### config.mk
export PLATFORM = ihp-sg13g2
export DESIGN_NAME = univ_shift_reg_flat
export DESIGN_NICKNAME = d
export VERILOG_FILES = /design/src/rtl/usr_pkg.sv /design/src/rtl/univ_shift_reg_if.sv /design/src/rtl/usr_burst_ctl.sv /design/src/rtl/univ_shift_reg.sv /design/src/flat_wrapper.sv
export SDC_FILE = /design/constraint.sdc
export NUM_CORES = 1
export LEC_CHECK = 0
export BUFFER_PORTS_ARGS = -buffer_cell sg13g2_buf_2
export CORE_MARGIN = 24
export CORE_UTILIZATION = 29
export DETAILED_ROUTE_END_ITERATION = 10
export PLACE_DENSITY = 0.48
export SLEW_MARGIN = 30
export SYNTH_ARGS = -nofsm -noshare
export SYNTH_HDL_FRONTEND = slang
export SYNTH_SLANG_ARGS = --single-unit
### constraint.sdc
create_clock -name C -period 1.85 [get_ports C]
set_input_delay 0 -clock C [delete_from_list [all_inputs] [get_ports C]]
set_output_delay 0 -clock C [all_outputs]
set_load 0.05 [all_outputs]
### src/rtl/usr_pkg.sv
// usr_pkg: shared types and constants for the universal shift register.
//   MODE_*  : encodings of the 2-bit mode input S
//   state_e : burst controller states (IDLE, BURST)
//   dir_e   : latched burst shift direction
//   cmd_e   : effective per-edge command handed from the controller to the datapath
package usr_pkg;

   localparam logic [1:0] MODE_HOLD = 2'b00;
   localparam logic [1:0] MODE_SHR  = 2'b01;
   localparam logic [1:0] MODE_SHL  = 2'b10;
   localparam logic [1:0] MODE_LOAD = 2'b11;

   typedef enum logic {
      IDLE  = 1'b0,
      BURST = 1'b1
   } state_e;

   typedef enum logic {
      DIR_RIGHT = 1'b0,
      DIR_LEFT  = 1'b1
   } dir_e;

   typedef enum logic [1:0] {
      CMD_HOLD = 2'b00,
      CMD_SHR  = 2'b01,
      CMD_SHL  = 2'b10,
      CMD_LOAD = 2'b11
   } cmd_e;

   // Map a raw mode value onto the datapath command.
   function automatic cmd_e mode_to_cmd(input logic [1:0] mode);
      cmd_e cmd;
      case (mode)
         MODE_SHR:  cmd = CMD_SHR;
         MODE_SHL:  cmd = CMD_SHL;
         MODE_LOAD: cmd = CMD_LOAD;
         default:   cmd = CMD_HOLD;
      endcase
      return cmd;
   endfunction

   // Direction latched for a burst given a shifting mode.
   function automatic dir_e mode_to_dir(input logic [1:0] mode);
      return (mode == MODE_SHL) ? DIR_LEFT : DIR_RIGHT;
   endfunction

endpackage

### src/rtl/univ_shift_reg_if.sv
// univ_shift_reg_if: control/data bus of the universal shift register.
//   S, D, SR, SL, START, CNT (and ROT when USR_ROTATE_EN is defined) : requests
//   Q, Qbar, BUSY, DONE                                              : register state
// Modports: master drives requests and observes state; slave is the register.
interface univ_shift_reg_if #(
   parameter int unsigned WIDTH = 8,
   parameter int unsigned CW    = 4
);

   logic [1:0]       S;
   logic [WIDTH-1:0] D;
   logic             SR;
   logic             SL;
   logic             START;
   logic [CW-1:0]    CNT;
`ifdef USR_ROTATE_EN
   logic             ROT;
`endif
   logic [WIDTH-1:0] Q;
   logic [WIDTH-1:0] Qbar;
   logic             BUSY;
   logic             DONE;

`ifdef USR_ROTATE_EN
   modport master (output S, D, SR, SL, START, CNT, ROT,
                   input  Q, Qbar, BUSY, DONE);
   modport slave  (input  S, D, SR, SL, START, CNT, ROT,
                   output Q, Qbar, BUSY, DONE);
`else
   modport master (output S, D, SR, SL, START, CNT,
                   input  Q, Qbar, BUSY, DONE);
   modport slave  (input  S, D, SR, SL, START, CNT,
                   output Q, Qbar, BUSY, DONE);
`endif

endinterface

### src/rtl/usr_burst_ctl.sv
// usr_burst_ctl: IDLE/BURST controller of the universal shift register.
//   clk, rst   : clock (rising edge), asynchronous active-high reset
//   mode_i     : raw mode S
//   start_i    : burst request, honoured in IDLE only
//   cnt_i      : burst length in shifts
//   cmd_c_o    : effective command for this edge (combinational)
//   busy_o     : high while a burst runs
//   done_o     : one-cycle pulse after the final burst shift
module usr_burst_ctl
   import usr_pkg::*;
#(
   parameter int unsigned CW = 4
) (
   input  logic          clk,
   input  logic          rst,
   input  logic [1:0]    mode_i,
   input  logic          start_i,
   input  logic [CW-1:0] cnt_i,
   output cmd_e          cmd_c_o,
   output logic          busy_o,
   output logic          done_o
);

   state_e        state_q, state_d;
   dir_e          dir_q, dir_d;
   logic [CW-1:0] remain_q, remain_d;
   logic          done_q, done_d;
   logic          accept_c;

   // A burst only starts for a shifting mode with a non-zero length.
   assign accept_c = start_i && ((mode_i == MODE_SHR) || (mode_i == MODE_SHL))
                     && (cnt_i != '0);

   // State register.
   always_ff @(posedge clk or posedge rst) begin
      if (rst) begin
         state_q  <= IDLE;
         dir_q    <= DIR_RIGHT;
         remain_q <= '0;
         done_q   <= 1'b0;
      end else begin
         state_q  <= state_d;
         dir_q    <= dir_d;
         remain_q <= remain_d;
         done_q   <= done_d;
      end
   end

   // Next state and effective command.
   always_comb begin
      state_d  = state_q;
      dir_d    = dir_q;
      remain_d = remain_q;
      done_d   = 1'b0;
      cmd_c_o  = CMD_HOLD;
      case (state_q)
         IDLE: begin
            if (accept_c) begin
               // Q holds on the accepting edge; shifting starts next edge.
               dir_d    = mode_to_dir(mode_i);
               remain_d = cnt_i;
               state_d  = BURST;
            end else begin
               cmd_c_o = mode_to_cmd(mode_i);
            end
         end
         BURST: begin
            cmd_c_o  = (dir_q == DIR_LEFT) ? CMD_SHL : CMD_SHR;
            remain_d = remain_q - CW'(1);
            // Exit on remain==1 so the counter never wraps.
            if (remain_q == CW'(1)) begin
               state_d = IDLE;
               done_d  = 1'b1;
            end
         end
         default: begin
            state_d = IDLE;
         end
      endcase
   end

   assign busy_o = (state_q == BURST);
   assign done_o = done_q;

endmodule

### src/rtl/univ_shift_reg.sv
// univ_shift_reg: parametrised universal shift register with burst mode.
//   C   : clock, rising edge active
//   R   : asynchronous active-high reset
//   bus : univ_shift_reg_if.slave (S, D, SR, SL, START, CNT, [ROT] in;
//         Q, Qbar, BUSY, DONE out)
// Optional feature: define USR_ROTATE_EN to add the ROT input, which wraps
// the outgoing bit back in place of SR/SL on any shifting edge.
module univ_shift_reg
   import usr_pkg::*;
#(
   parameter int unsigned WIDTH = 8,
   parameter int unsigned CW    = 4
) (
   input  logic          C,
   input  logic          R,
   univ_shift_reg_if.slave bus
);

   logic [WIDTH-1:0] q_q, q_d;
   cmd_e             cmd;
   logic             busy;
   logic             done;
   logic             sr_bit;
   logic             sl_bit;

   usr_burst_ctl #(
      .CW (CW)
   ) u_burst_ctl (
      .clk     (C),
      .rst     (R),
      .mode_i  (bus.S),
      .start_i (bus.START),
      .cnt_i   (bus.CNT),
      .cmd_c_o (cmd),
      .busy_o  (busy),
      .done_o  (done)
   );

   // Serial input selection: external bit, or wrapped bit when rotating.
`ifdef USR_ROTATE_EN
   always_comb begin
      sr_bit = bus.SR;
      sl_bit = bus.SL;
      if (bus.ROT) begin
         sr_bit = q_q[0];
         sl_bit = q_q[WIDTH-1];
      end
   end
`else
   always_comb begin
      sr_bit = bus.SR;
      sl_bit = bus.SL;
   end
`endif

   // Datapath next value.
   always_comb begin
      q_d = q_q;
      case (cmd)
         CMD_SHR:  q_d = {sr_bit, q_q[WIDTH-1:1]};
         CMD_SHL:  q_d = {q_q[WIDTH-2:0], sl_bit};
         CMD_LOAD: q_d = bus.D;
         default:  q_d = q_q;
      endcase
   end

   // Q register.
   always_ff @(posedge C or posedge R) begin
      if (R) begin
         q_q <= '0;
      end else begin
         q_q <= q_d;
      end
   end

   // Qbar is a pure inversion of the Q flops so both move on the same edge.
   assign bus.Q    = q_q;
   assign bus.Qbar = ~q_q;
   assign bus.BUSY = busy;
   assign bus.DONE = done;

endmodule
### src/flat_wrapper.sv
// flat-port wrapper written by rule: the top's interface ports become plain ports
module univ_shift_reg_flat import usr_pkg::*;
#(
   parameter int unsigned WIDTH = 8,
   parameter int unsigned CW    = 4
)
  (C, R, bus_S, bus_D, bus_SR, bus_SL, bus_START, bus_CNT, bus_Q, bus_Qbar, bus_BUSY, bus_DONE);
  univ_shift_reg_if #(.WIDTH(WIDTH), .CW(CW)) bus_i ();
  input  logic C;
  input  logic R;
  input wire logic [$bits(bus_i.S)-1:0] bus_S;
  input wire logic [$bits(bus_i.D)-1:0] bus_D;
  input wire logic [$bits(bus_i.SR)-1:0] bus_SR;
  input wire logic [$bits(bus_i.SL)-1:0] bus_SL;
  input wire logic [$bits(bus_i.START)-1:0] bus_START;
  input wire logic [$bits(bus_i.CNT)-1:0] bus_CNT;
  output wire logic [$bits(bus_i.Q)-1:0] bus_Q;
  output wire logic [$bits(bus_i.Qbar)-1:0] bus_Qbar;
  output wire logic [$bits(bus_i.BUSY)-1:0] bus_BUSY;
  output wire logic [$bits(bus_i.DONE)-1:0] bus_DONE;
  assign bus_i.S = bus_S;
  assign bus_i.D = bus_D;
  assign bus_i.SR = bus_SR;
  assign bus_i.SL = bus_SL;
  assign bus_i.START = bus_START;
  assign bus_i.CNT = bus_CNT;
  assign bus_Q = bus_i.Q;
  assign bus_Qbar = bus_i.Qbar;
  assign bus_BUSY = bus_i.BUSY;
  assign bus_DONE = bus_i.DONE;
  univ_shift_reg #(.WIDTH(WIDTH), .CW(CW)) u_core (.C(C), .R(R), .bus(bus_i));
endmodule
; ---- Word-level counts from Yosys, hierarchy flattened
; Index checks and enable logic that the tools add are counted.
[classes]
add_sub_neg = 1
n_mul = 0
div = 0
order_cmp = 0
n_eq_ne = 8
shift = 0
mux = 13
bitwise_logic = 2
reduce_logical = 6
[op_table]
columns = cell, n
row1 = $pmux W8 S3, 1
row2 = $eq A2 B2 Y1 const B, 4
row3 = $not A8 Y8, 1
row4 = $pmux W4 S2, 1
row5 = $pmux W2 S3, 1
row6 = $mux W1, 5
row7 = $eq A2 B1 Y1 const B, 2
row8 = $eq A4 B1 Y1 const B, 1
row9 = $mux W2, 2
row10 = $mux W4, 1
row11 = $pmux W2 S2, 1
row12 = $reduce_bool A4 Y1, 1
row13 = $sub A4 B1 Y4 const B, 1
row14 = $reduce_bool A3 Y1, 1
row15 = $logic_and A1 B1 Y1, 2
row16 = $ne A2 B2 Y1 const B, 1
row17 = $pmux W1 S2, 1
row18 = $reduce_and A2 Y1, 1
row19 = $logic_or A1 B1 Y1, 1
row20 = $not A1 Y1, 1
[word_totals]
reg_bits = 15
latch_bits = 0
mem_bits_rw = 0
romBits = 0
word_cells = 35
memories = 0

; ---- Depth between registers and ports, before layout
; Gate-level depths: netlist of run 1.
[depth]
word_depth = 8
depth_mapped = 7

; ---- Modules after synthesis
; A second synthesis of run 1 with hierarchy kept.
[hier_totals]
hier_cells = 75
hier_area_um2 = 1562.1
[modules_own_cells]
columns = mod, instances, cells_each, area_per_inst_um2, seq_area_each_um2
row1 = univ_shift_reg, 1, 27, 836.4, 391.9
row2 = usr_burst_ctl, 1, 48, 725.6, 342.9

; ---- Least setup slack after synthesis of run 1
; No wires, ideal clock.
[synth_path]
path_type = register to register
start = register u_core.u_burst_ctl.state_q (netlist: u_core.u_burst_ctl.busy_o)
end = register u_core.q_q[2] (netlist: u_core.bus.Q[2])
setup_ns = 0.125
t_arrival_ns = 1.033
setup_slack_ns = 0.692
stages_incl_launch_ff = 8
path_buffers = 2
path_cell_list = dfrbpq_1 buf_1 inv_1 nand2_1 buf_2 o21ai_1 a21o_1 a21oi_1
[synth_between]
elab_chain_len = 4
elab_cells_between_ends = 7
cone_classes = eq/ne (3) / mux (2) / bitwise (1) / reduce/logical (1)
[synth_lines]
columns = element, line_no
row1 = start: declaration, usr_burst_ctl.sv:24  ; state_e state_q, state_d;
row2 = start signal: assignment, usr_burst_ctl.sv:42  ; state_q <= state_d;
row3 = $not A1 Y1 (no line), n/a
row4 = $pmux W2 S2 (*), usr_burst_ctl.sv:56  ; case (state_q)
row5 = $eq A2 B2 Y1 / $eq A2 B1 Y1 (equally long branches), univ_shift_reg.sv:59  ; case (cmd)
row6 = $pmux W8 S3 / $reduce_bool A3 Y1 (equally long branches), n/a
row7 = end signal: assignment, univ_shift_reg.sv:72  ; q_q <= q_d;
row8 = end: declaration, univ_shift_reg.sv:19  ; logic [WIDTH-1:0] q_q, q_d;
; Mark *: on every way between the ends. The rest lies on a longest branch, timed or not.
; A chain may end at the register's enable or synchronous reset.

; ---- Worst setup path in the final report of run 1
[layout_path]
start = register u_core.u_burst_ctl.state_q (netlist: u_core.u_burst_ctl.busy_o)
end = register u_core.q_q[3] (netlist: u_core.bus.Q[3])
; The elaborated chain is that of the path after synthesis.

==> results of run 1 <==
where the power goes:
part	total (mW)	internal, mW	switching, mW
Combinational	0.807	0.268	0.538
Sequential	0.750	0.635	0.115
Clock	0.184	0.101	0.0827
Total	1.74	1.00	0.736
path summary, 6_finish.rpt:
check                                                from                        endpoint  slack [ns]  cells past startpoint
max                             u_core.u_burst_ctl.busy_o                 u_core.bus.Q[3]        0.52                      6
min                                              bus_S[0]        u_core.u_burst_ctl.dir_q       0.006                      2
max reg2reg                     u_core.u_burst_ctl.busy_o                 u_core.bus.Q[3]        0.52                      6
min reg2reg                u_core.u_burst_ctl.remain_q[2]  u_core.u_burst_ctl.remain_q[2]        0.32                      2
max in group asynchronous                               R                 u_core.bus.Q[2]        1.34                      3
min in group asynchronous                               R        u_core.u_burst_ctl.dir_q        0.20                      2
layer usage:
layer	vias to the layer above	global-route usage, %	routed length (µm)
Metal1	575	-	-
Metal2	515	9.91	2510
Metal3	18	6.54	2210
Metal4	0	0	66
Metal5	-	0	0
Yosys cell counts, drive strengths merged:
cell type  number  area [µm²]
o21ai          25         227
dfrbpq         15         735
a21oi          14         127
and2           12         109
inv            12        65.3
a221oi          9         131
buf             9        76.2
nor2            9        65.3
nand2           7        50.8
nor3            7        70.8
a21o            6        76.2
nand2b          2        18.1
nand3           2        18.1
nor2b           2        18.1
mux2            1        18.1
nand3b          1        12.7
nor4            1        10.9
or4             1        14.5
xnor2           1        14.5
xor2            1        14.5
area by class of cell:
cell class / instances / area, µm²
Fill cell: 404 / 3810
Timing Repair Buffer: 43 / 379
Clock inverter: 1 / 5.44
Sequential cell: 15 / 735
Multi-Input combinational cell: 101 / 996
Inverter: 12 / 65.3
Clock buffer: 5 / 72.6
stage by stage:
step	hold slack, ns	instance area (µm²)	power [mW]	utilization (%)	cells
6_report	0.00590	2250	1.74	37.2	177
5_1_grt	0.00789	2250	1.85	37.2	177
4_1_cts	0.00323	2250	1.75	37.2	177
3_5_place_dp	0.199	2180	1.57	35.9	171
3_3_place_gp	0.194	2180	1.57	35.9	171
2_1_floorplan	0.144	1870	1.32	-	137
cells by family (layout without fill, tap and decap cells):
kind of cell	count (synthesis)	after routing	share of synthesized area (%)
and+or+nand+nor	44	44	20.7
DFF	15	15	39.2
AOI/OAI and AO/OA	54	54	29.9
buffers and inverters	21	61	7.56
xor gates and xnor gates	2	2	1.55
muxes	1	1	0.969
registers in the layout, summed over array words and instances, names as in the netlist:
signal	count
u_core.u_burst_ctl.dir_q	1
u_core.u_burst_ctl.done_o	1
u_core.bus.Q	8
u_core.u_burst_ctl.busy_o	1
u_core.u_burst_ctl.remain_q	4
==> impl_results.md, run 1 <==
- Mapped cell area: 1870 µm²
- Maximum clock path buffer count: 2
- Worst setup EP type: register
- Fin Clk Skew: 0.00274 ns
- Die Height: 128 µm
- Most frequent cells in the layout: buf_2 (37), o21ai_1 (25), dfrbpq_1 (15)
- Max-fanout violation count: 0
- Period utilization: 71.9%
- Routed len/inst: 27.0 µm
- Iter 0 DRT Violations: 69
- Starting Density: 30.9%
- Area growth syn-to-layout: 20.3%
- Setup violations, final: 0
- Synth warn: 1
- Synth Instances: 137
- Outcome: complete, no violations
- Number of buffers created by CTS: 5
- Syn avg cell area: 13.7 µm²
- Crit path launch type: register
- Number of diodes: 0
- Vias after detailed routing: 1108
- WP buf/inv: 2
- First-pass GRT wire length: 7110 µm
- Syn Nets: 156
- TNS Setup: 0 ns
- Total Wirelength: 4790 µm
- Period minus WS final: 1.33 ns
- Drt pass-1 iters: 4
- Post-DP HPWL: 3730 µm
- Leakage: 247 nW
- # Taps: 0
- Congestion Overflow GR: 0
- Setup WS pre-CTS: 0.458 ns
- Final worst setup slack: 0.521 ns
- IO Port Bufs: 36
- Reg clk slew, reported paths: 0.04 ns
- Delay-heaviest family, CP: simple AND/OR/NAND/NOR gates
- IO Pins: 37
- CTS root buffer: buf_4
- CP arrival: 1.38 ns
- Vias in the first global route: 1087
- Worst path max stage delay: 0.30 ns
- ANT nets after route: 0
- Post-cts resize count: 0
- Global Route Usage Sum: 4.02%
- Core footprint: 6060 µm²
- CTS tree: built
- Initial antenna violation count: 0
- DRC: 0
- Commonest non-fill, non-tap cell in the layout: buf_2
- Slew Limit Headroom: 76.4%
- Setup CP Type: reg -> reg
- Slowest CP cell: nor3_2
- HP Class: in -> reg
- Worst Tran Pin Value: 0.592 ns
- Pin count of the biggest net entering global routing: 9
- Worst skew pair latency: 0.18 ns
- Flops & latches, synth: 15
- Worst EP required: 1.91 ns
- Die area: 16500 µm²
- Critical path peak fanout: 8
- Die W: 128 µm
- CTS Hold Bufs: 0
- Post-CTS Repair Setup Buffers: 0
- Critical-path cell list: buf_2, inv_1, nand2_1, nor3_2, a221oi_1, a21oi_1
- Seq/Total Area, Yosys: 39.2%
- Max-cap violations: 0
- Row count: 20
- H-tree levels: 2
- Power density over cell area: 772 nW/µm²
- Fin nets: 197
- Final Wtd Congestion: 0.504
- Worst ir drop on vdd: 3.20 mV
- F_max: 752 MHz
- Final Max Slew Viols: 0
- Fraction of layout cells with a size suffix above 1: 24.3%
- Unrepaired setup endpoints after global routing: false
- Clock sinks: 15
- Via density: 6.26
- Fin. Hold Viols: 0
- Yosys cell types: 23
(Power assumes the default switching activity.)
==> run 2: changes to the inputs <==
==> constraint.sdc (replaced) <==
create_clock -name C -period 1.3 [get_ports C]
set_input_delay 0 -clock C [delete_from_list [all_inputs] [get_ports C]]
set_output_delay 0 -clock C [all_outputs]
set_load 0.05 [all_outputs]
==> impl_results.md, run 2 (synthesis results as in run 1) <==
- Outcome: complete, no violations (unchanged)
- Switching share of total power: 41.9% (was 42.3%)
- Worst setup EP type: register (unchanged)
- Pin count of the biggest net entering global routing: 9 (unchanged)
- Critical Path Start: u_core.u_burst_ctl.busy_o (unchanged)
- Final Wtd Congestion: 0.504 (about the same)
- Sw Pwr: 1.04 mW (was 0.736 mW)
- Setup CP Type: reg -> reg (unchanged)
- CP arrival: 1.16 ns (was 1.38 ns)
- First-pass GRT wire length: 7050 µm (was 7110 µm)
- Routed len/inst: 26.5 µm (was 27.0 µm)
- H-tree levels: 2 (unchanged)
- Cell depth of the worst min-delay path: 3 (was 2)
- R2R cell count: 6 (unchanged)
- Max reg flops: 8 (unchanged)
- Fin Clk Skew: 0.00165 ns (was 0.00274 ns)
- F_max: 909 MHz (was 752 MHz)
- Power density over cell area: 1080 nW/µm² (was 772 nW/µm²)
- Global Route Usage Sum: 4.03% (was 4.02%)
- Number of buffers created by CTS: 5 (unchanged)
- Period utilization: 84.6% (was 71.9%)
- IO Pins: 37 (unchanged)
- Final cell count without fillers: 180 (was 177)
- HP Class: in -> reg (unchanged)
- Fraction of layout cells with a size suffix above 1: 24.4% (was 24.3%)
- Worst path max stage delay: 0.25 ns (was 0.30 ns)
- # Taps: 0 (unchanged)
- Crit path launch type: register (unchanged)
- Worst EP required: 1.36 ns (was 1.91 ns)
- Maximum clock path buffer count: 2 (unchanged)
- ANT nets after route: 0 (unchanged)
- Number of diodes: 0 (unchanged)
- Sequential Power Share: 43.2% (was 43.1%)
- Delay-heaviest family, CP: buffers and inverters (was simple AND/OR/NAND/NOR gates)
- Worst Tran Pin Value: 0.239 ns (was 0.592 ns)
- Die area: 16500 µm² (unchanged)
- Leakage: 241 nW (was 247 nW)
- Starting Density: 30.9% (unchanged)
- Initial antenna violation count: 0 (unchanged)
- Die W: 128 µm (unchanged)
- Comb power frac: 46.6% (was 46.3%)
- Critical Path End: u_core.bus.Q[3] (unchanged)
- TNS Setup: 0 ns (unchanged)
- IO Port Bufs: 36 (unchanged)
- CTS tree: built (unchanged)
- Reg clk slew, reported paths: 0.03 ns (was 0.04 ns)
- Placed cells: 173 (was 171)
- Congestion Overflow GR: 0 (unchanged)
- Worst skew pair latency: 0.18 ns (about the same)
- DP Area: 2190 µm² (was 2180 µm²)
- Launch point of the worst reg-to-reg path: u_core.u_burst_ctl.busy_o (unchanged)
- Core footprint: 6060 µm² (unchanged)
- R2R setup slack: 0.20 ns (was 0.52 ns)
- Row count: 20 (unchanged)
- Slowest CP cell: dfrbpq_1 (was nor3_2)
- Critical path peak fanout: 8 (unchanged)
- WP buf/inv: 2 (unchanged)
- Clock sinks: 15 (unchanged)
- Unrepaired setup endpoints after global routing: false (unchanged)
- Total Wirelength: 4760 µm (was 4790 µm)
- Post-cts resize count: 0 (unchanged)
- Final Max Slew Viols: 0 (unchanged)
- Post-DP HPWL: 3780 µm (was 3730 µm)
- Fin. Hold Viols: 0 (unchanged)
- Stages on the worst setup path: 6 (unchanged)
- Critical-path cell list: inv_1, nand2_1, buf_1, o21ai_1, a21o_1, a21oi_1 (was buf_2, inv_1, nand2_1, nor3_2, a221oi_1, a21oi_1)
- Area growth syn-to-layout: 22.4% (was 20.3%)
- Internal power: 1.43 mW (was 1.00 mW)
- Commonest non-fill, non-tap cell in the layout: buf_2 (unchanged)
- Fin nets: 200 (was 197)
- CTS root buffer: buf_4 (unchanged)
- Die Height: 128 µm (unchanged)
- Most frequent cells in the layout: buf_2 (37), o21ai_1 (25), dfrbpq_1 (15) (unchanged)
- Max-cap violations: 0 (unchanged)
- Period minus WS final: 1.10 ns (was 1.33 ns)
- Setup violations, final: 0 (unchanged)
- Vias after detailed routing: 1072 (was 1108)
- Via density: 5.96 (was 6.26)
- Design Area, Final: 2290 µm² (was 2250 µm²)
- Worst ir drop on vdd: 6.08 mV (was 3.20 mV)
- Fill count: 429 (was 404)
- Max-fanout violation count: 0 (unchanged)
- Vias in the first global route: 1065 (was 1087)
- DRC: 0 (unchanged)
- RR Endpoint: u_core.bus.Q[3] (unchanged)
- Drt pass-1 iters: 4 (unchanged)
- Clock network power share: 10.2% (was 10.5%)
- Iter 0 DRT Violations: 55 (was 69)
- Slew Limit Headroom: 90.5% (was 76.4%)
## run 2: changes by cell type in the layout (fill, tap and decap cells not counted)
| cell | delta |
|---|---|
| buf_1 | +2 |
| buf_8 | +1 |
## run 2: through the flow
step	util [%]	hold WS (ns)	setup WS, ns	total power, mW
4_1_cts	37.4	0.0362	0.0949	2.49
6_report	37.8	0.0433	0.200	2.47
3_5_place_dp	36.1	0.230	0.0979	2.23
2_1_floorplan	-	0.144	0.142	1.88
3_3_place_gp	36.1	0.226	0.111	2.23
5_1_grt	37.8	0.0416	0.0796	2.62
## run 2: layout make-up
type	instances	area, µm²	area share (%)
multi-input cells	101	996	43.5
flip-flops and latches	15	735	32.1
repair buffers	46	417	18.2
clock buffers	5	72.6	3.17
inverters	12	65.3	2.85
clock inverters	1	5.44	0.238
## run 2: worst min path at each step
stage / startpoint / end / slack (ns)
final: bus_CNT[0] / u_core.u_burst_ctl.remain_q[0] / 0.04
after global routing: bus_CNT[0] / u_core.u_burst_ctl.remain_q[0] / 0.04
after detailed placement: bus_CNT[0] / u_core.u_burst_ctl.remain_q[0] / 0.23
after floorplan: bus_CNT[0] / u_core.u_burst_ctl.remain_q[0] / 0.14
after global placement: bus_CNT[0] / u_core.u_burst_ctl.remain_q[0] / 0.23
after CTS: bus_CNT[0] / u_core.u_burst_ctl.remain_q[0] / 0.04
## run 2: repair_timing
item,in CTS,in global routing
hold buffers,0,0
setup buffers,0,1
setup endpoints to repair,0,6
## run 2: worst reg2reg max path: stages (launching register included)
cell	delay, ns
dfrbpq_1	0.25
inv_1	0.14
nand2_1	0.14
buf_1	0.19
o21ai_1	0.09
a21o_1	0.12
a21oi_1	0.06
## run 2: layer usage
layer   vias up  part of all wire [%]  wire [µm]  track usage [%]
Metal5        -                     0          0                0
Metal4        0                  0.69         33                0
Metal3        6                    47       2220             6.59
Metal2      484                    53       2510             9.91
Metal1      582                     -          -                -
## run 2: power groups by stage
stage          Sequential, mW  Clock [mW]  Combinational, mW
2_1_floorplan            1.24           0              0.632
3_3_place_gp             1.07           0               1.16
3_5_place_dp             1.07           0               1.16
4_1_cts                  1.07       0.263               1.16
5_1_grt                  1.09       0.282               1.25
6_report                 1.07       0.252               1.15
==> run 3: changes to the inputs <==
==> constraint.sdc (replaced) <==
create_clock -name C -period 1.1 [get_ports C]
set_input_delay 0 -clock C [delete_from_list [all_inputs] [get_ports C]]
set_output_delay 0 -clock C [all_outputs]
set_load 0.05 [all_outputs]
==> impl_results.md, run 3 (synthesis results as in run 1) <==
- Initial antenna violation count: 0 (unchanged)
- Area growth syn-to-layout: 25.3% (was 22.4%)
- Final Wtd Congestion: 0.509 (was 0.504)
- Setup WS pre-CTS: 0.121 ns (was 0.0979 ns)
- Worst path max stage delay: 0.22 ns (was 0.25 ns)
- Routed Metal4 length: 77 µm (was 33 µm)
- Number of buffers created by CTS: 5 (unchanged)
- Drt pass-1 iters: 4 (unchanged)
- Row count: 20 (unchanged)
- Via density: 5.93 (was 5.96)
- Setup violations, final: 0 (unchanged)
- Max-cap violations: 0 (unchanged)
- Die W: 128 µm (unchanged)
- CTS root buffer: buf_4 (unchanged)
- CP arrival: 0.98 ns (was 1.16 ns)
- H-tree levels: 2 (unchanged)
- Worst ir drop on vdd: 13.0 mV (was 6.08 mV)
- Number of diodes: 0 (unchanged)
- Total Wirelength: 4800 µm (was 4760 µm)
- Final cell count without fillers: 189 (was 180)
- Maximum clock path buffer count: 2 (unchanged)
- Multi-input logic area: 996 µm² (unchanged)
- Outcome: complete, no violations (unchanged)
- HP Class: in -> reg (unchanged)
- Period utilization: 83.8% (was 84.6%)
- Metal3 routed WL: 2250 µm (was 2220 µm)
- Fin nets: 207 (was 200)
- Launch point of the worst reg-to-reg path: u_core.u_burst_ctl.busy_o (unchanged)
- Commonest non-fill, non-tap cell in the layout: buf_2 (unchanged)
- Slowest CP cell: dfrbpq_2 (was dfrbpq_1)
- Worst skew pair latency: 0.19 ns (was 0.18 ns)
- Unrepaired setup endpoints after global routing: false (unchanged)
- FF/Latch Area: 737 µm² (was 735 µm²)
- Leakage: 238 nW (was 241 nW)
- F_max: 1080 MHz (was 909 MHz)
- Most frequent cells in the layout: buf_2 (39), o21ai_1 (25), buf_1 (16) (was buf_2 (37), o21ai_1 (25), dfrbpq_1 (15))
- Crit path launch type: register (unchanged)
- Vias after detailed routing: 1120 (was 1072)
- Fin Clk Skew: 0.00216 ns (was 0.00165 ns)
- CTS tree: built (unchanged)
- Fill count: 419 (was 429)
- CTS Hold Bufs: 0 (unchanged)
- Global Route Usage Sum: 4.26% (was 4.03%)
- ANT nets after route: 0 (unchanged)
- Power density over cell area: 1260 nW/µm² (was 1080 nW/µm²)
- Worst setup EP type: register (unchanged)
- Reg clk slew, reported paths: 0.04 ns (was 0.03 ns)
- First-pass GRT wire length: 7500 µm (was 7050 µm)
- Period minus WS final: 0.922 ns (was 1.10 ns)
- Routed len/inst: 25.4 µm (was 26.5 µm)
- Fraction of layout cells with a size suffix above 1: 24.3% (was 24.4%)
- Core footprint: 6060 µm² (unchanged)
- DRC: 0 (unchanged)
- Die Height: 128 µm (unchanged)
- Congestion Overflow GR: 0 (unchanged)
- Clock sinks: 15 (unchanged)
- Top sig layer: Metal4 (unchanged)
- Critical Path Start: u_core.u_burst_ctl.busy_o (unchanged)
- Critical path peak fanout: 8 (unchanged)
- Iter 0 DRT Violations: 59 (was 55)
- Die area: 16500 µm² (unchanged)
- Post-cts resize count: 0 (unchanged)
- Max reg flops: 8 (unchanged)
- Worst EP required: 1.16 ns (was 1.36 ns)
- Final Max Slew Viols: 0 (unchanged)
- Worst Tran Pin Value: 0.238 ns (was 0.239 ns)
- Critical-path cell list: inv_1, nand2_1, nor3_2, buf_2, a221oi_1, a21oi_1 (was inv_1, nand2_1, buf_1, o21ai_1, a21o_1, a21oi_1)
- IO Port Bufs: 36 (unchanged)
- Util after Layout: 38.7% (was 37.8%)
- Pin count of the biggest net entering global routing: 9 (unchanged)
- DRT Metal2 WL: 2470 µm (was 2510 µm)
- Max-fanout violation count: 0 (unchanged)
- Vias in the first global route: 1168 (was 1065)
- TNS Setup: 0 ns (unchanged)
- Post-DP HPWL: 3820 µm (was 3780 µm)
- Starting Density: 30.9% (unchanged)
- Slew Limit Headroom: 90.5% (about the same)
- Fin. Hold Viols: 0 (unchanged)
- Setup CP Type: reg -> reg (unchanged)
- Placed cells: 181 (was 173)
- Hold path start: bus_CNT[0] (unchanged)
- # Taps: 0 (unchanged)
- Post-CTS Repair Setup Buffers: 0 (unchanged)
- Final worst setup slack: 0.178 ns (was 0.200 ns)
- IO Pins: 37 (unchanged)
## run 3: cell types whose count changed in the layout (fill, tap and decap cells not counted), sizes merged
cell / previous run / this run
buf: 51 / 60
## run 3: path summary, 6_finish.rpt
path                                                  endpoint  slack (ns)  cells past startpoint
worst max-delay path                           u_core.bus.Q[6]        0.18                      6
worst min-delay path            u_core.u_burst_ctl.remain_q[0]        0.05                      3
worst max register to register                 u_core.bus.Q[6]        0.18                      6
worst min register to register       u_core.u_burst_ctl.done_o        0.32                      1
max in group asynchronous                      u_core.bus.Q[7]        0.69                      3
min in group asynchronous       u_core.u_burst_ctl.remain_q[1]        0.20                      2
## run 3: power by group
| group | total, mW | internal, mW | switching [mW] |
|---|---|---|---|
| Combinational | 1.37 | 0.467 | 0.906 |
| Clock | 0.332 | 0.190 | 0.142 |
| Sequential | 1.26 | 1.07 | 0.193 |
| Total | 2.97 | 1.73 | 1.24 |
## run 3: routing by layer
layer	vias to the layer above	global-route usage [%]
Metal4	0	0
Metal3	23	7.05
Metal2	501	10.3
Metal1	596	-
Metal5	-	0
## run 3: critical path, delay by kind of cell (launching register included)
family          cells  cell delay (ns)
compound gates      2             0.20
buf+inv             2             0.19
simple gates        2             0.18
flops               1             0.22
## run 3: area by class of cell
cell class | instances | share of cell area, %
Inverter | 12 | 2.78
Multi-Input combinational cell | 101 | 42.5
Clock inverter | 1 | 0.232
Sequential cell | 15 | 31.4
Clock buffer | 7 | 3.71
Timing Repair Buffer | 53 | 19.4
## run 3: through the flow
stage | cell area [µm²] | power [mW] | hold WS [ns]
floorplan | 1880 | 2.22 | 0.144
global placement | 2250 | 2.65 | 0.236
detailed placement | 2250 | 2.66 | 0.233
CTS | 2350 | 3.00 | 0.0394
global route | 2350 | 3.17 | 0.0436
finish | 2350 | 2.97 | 0.0473
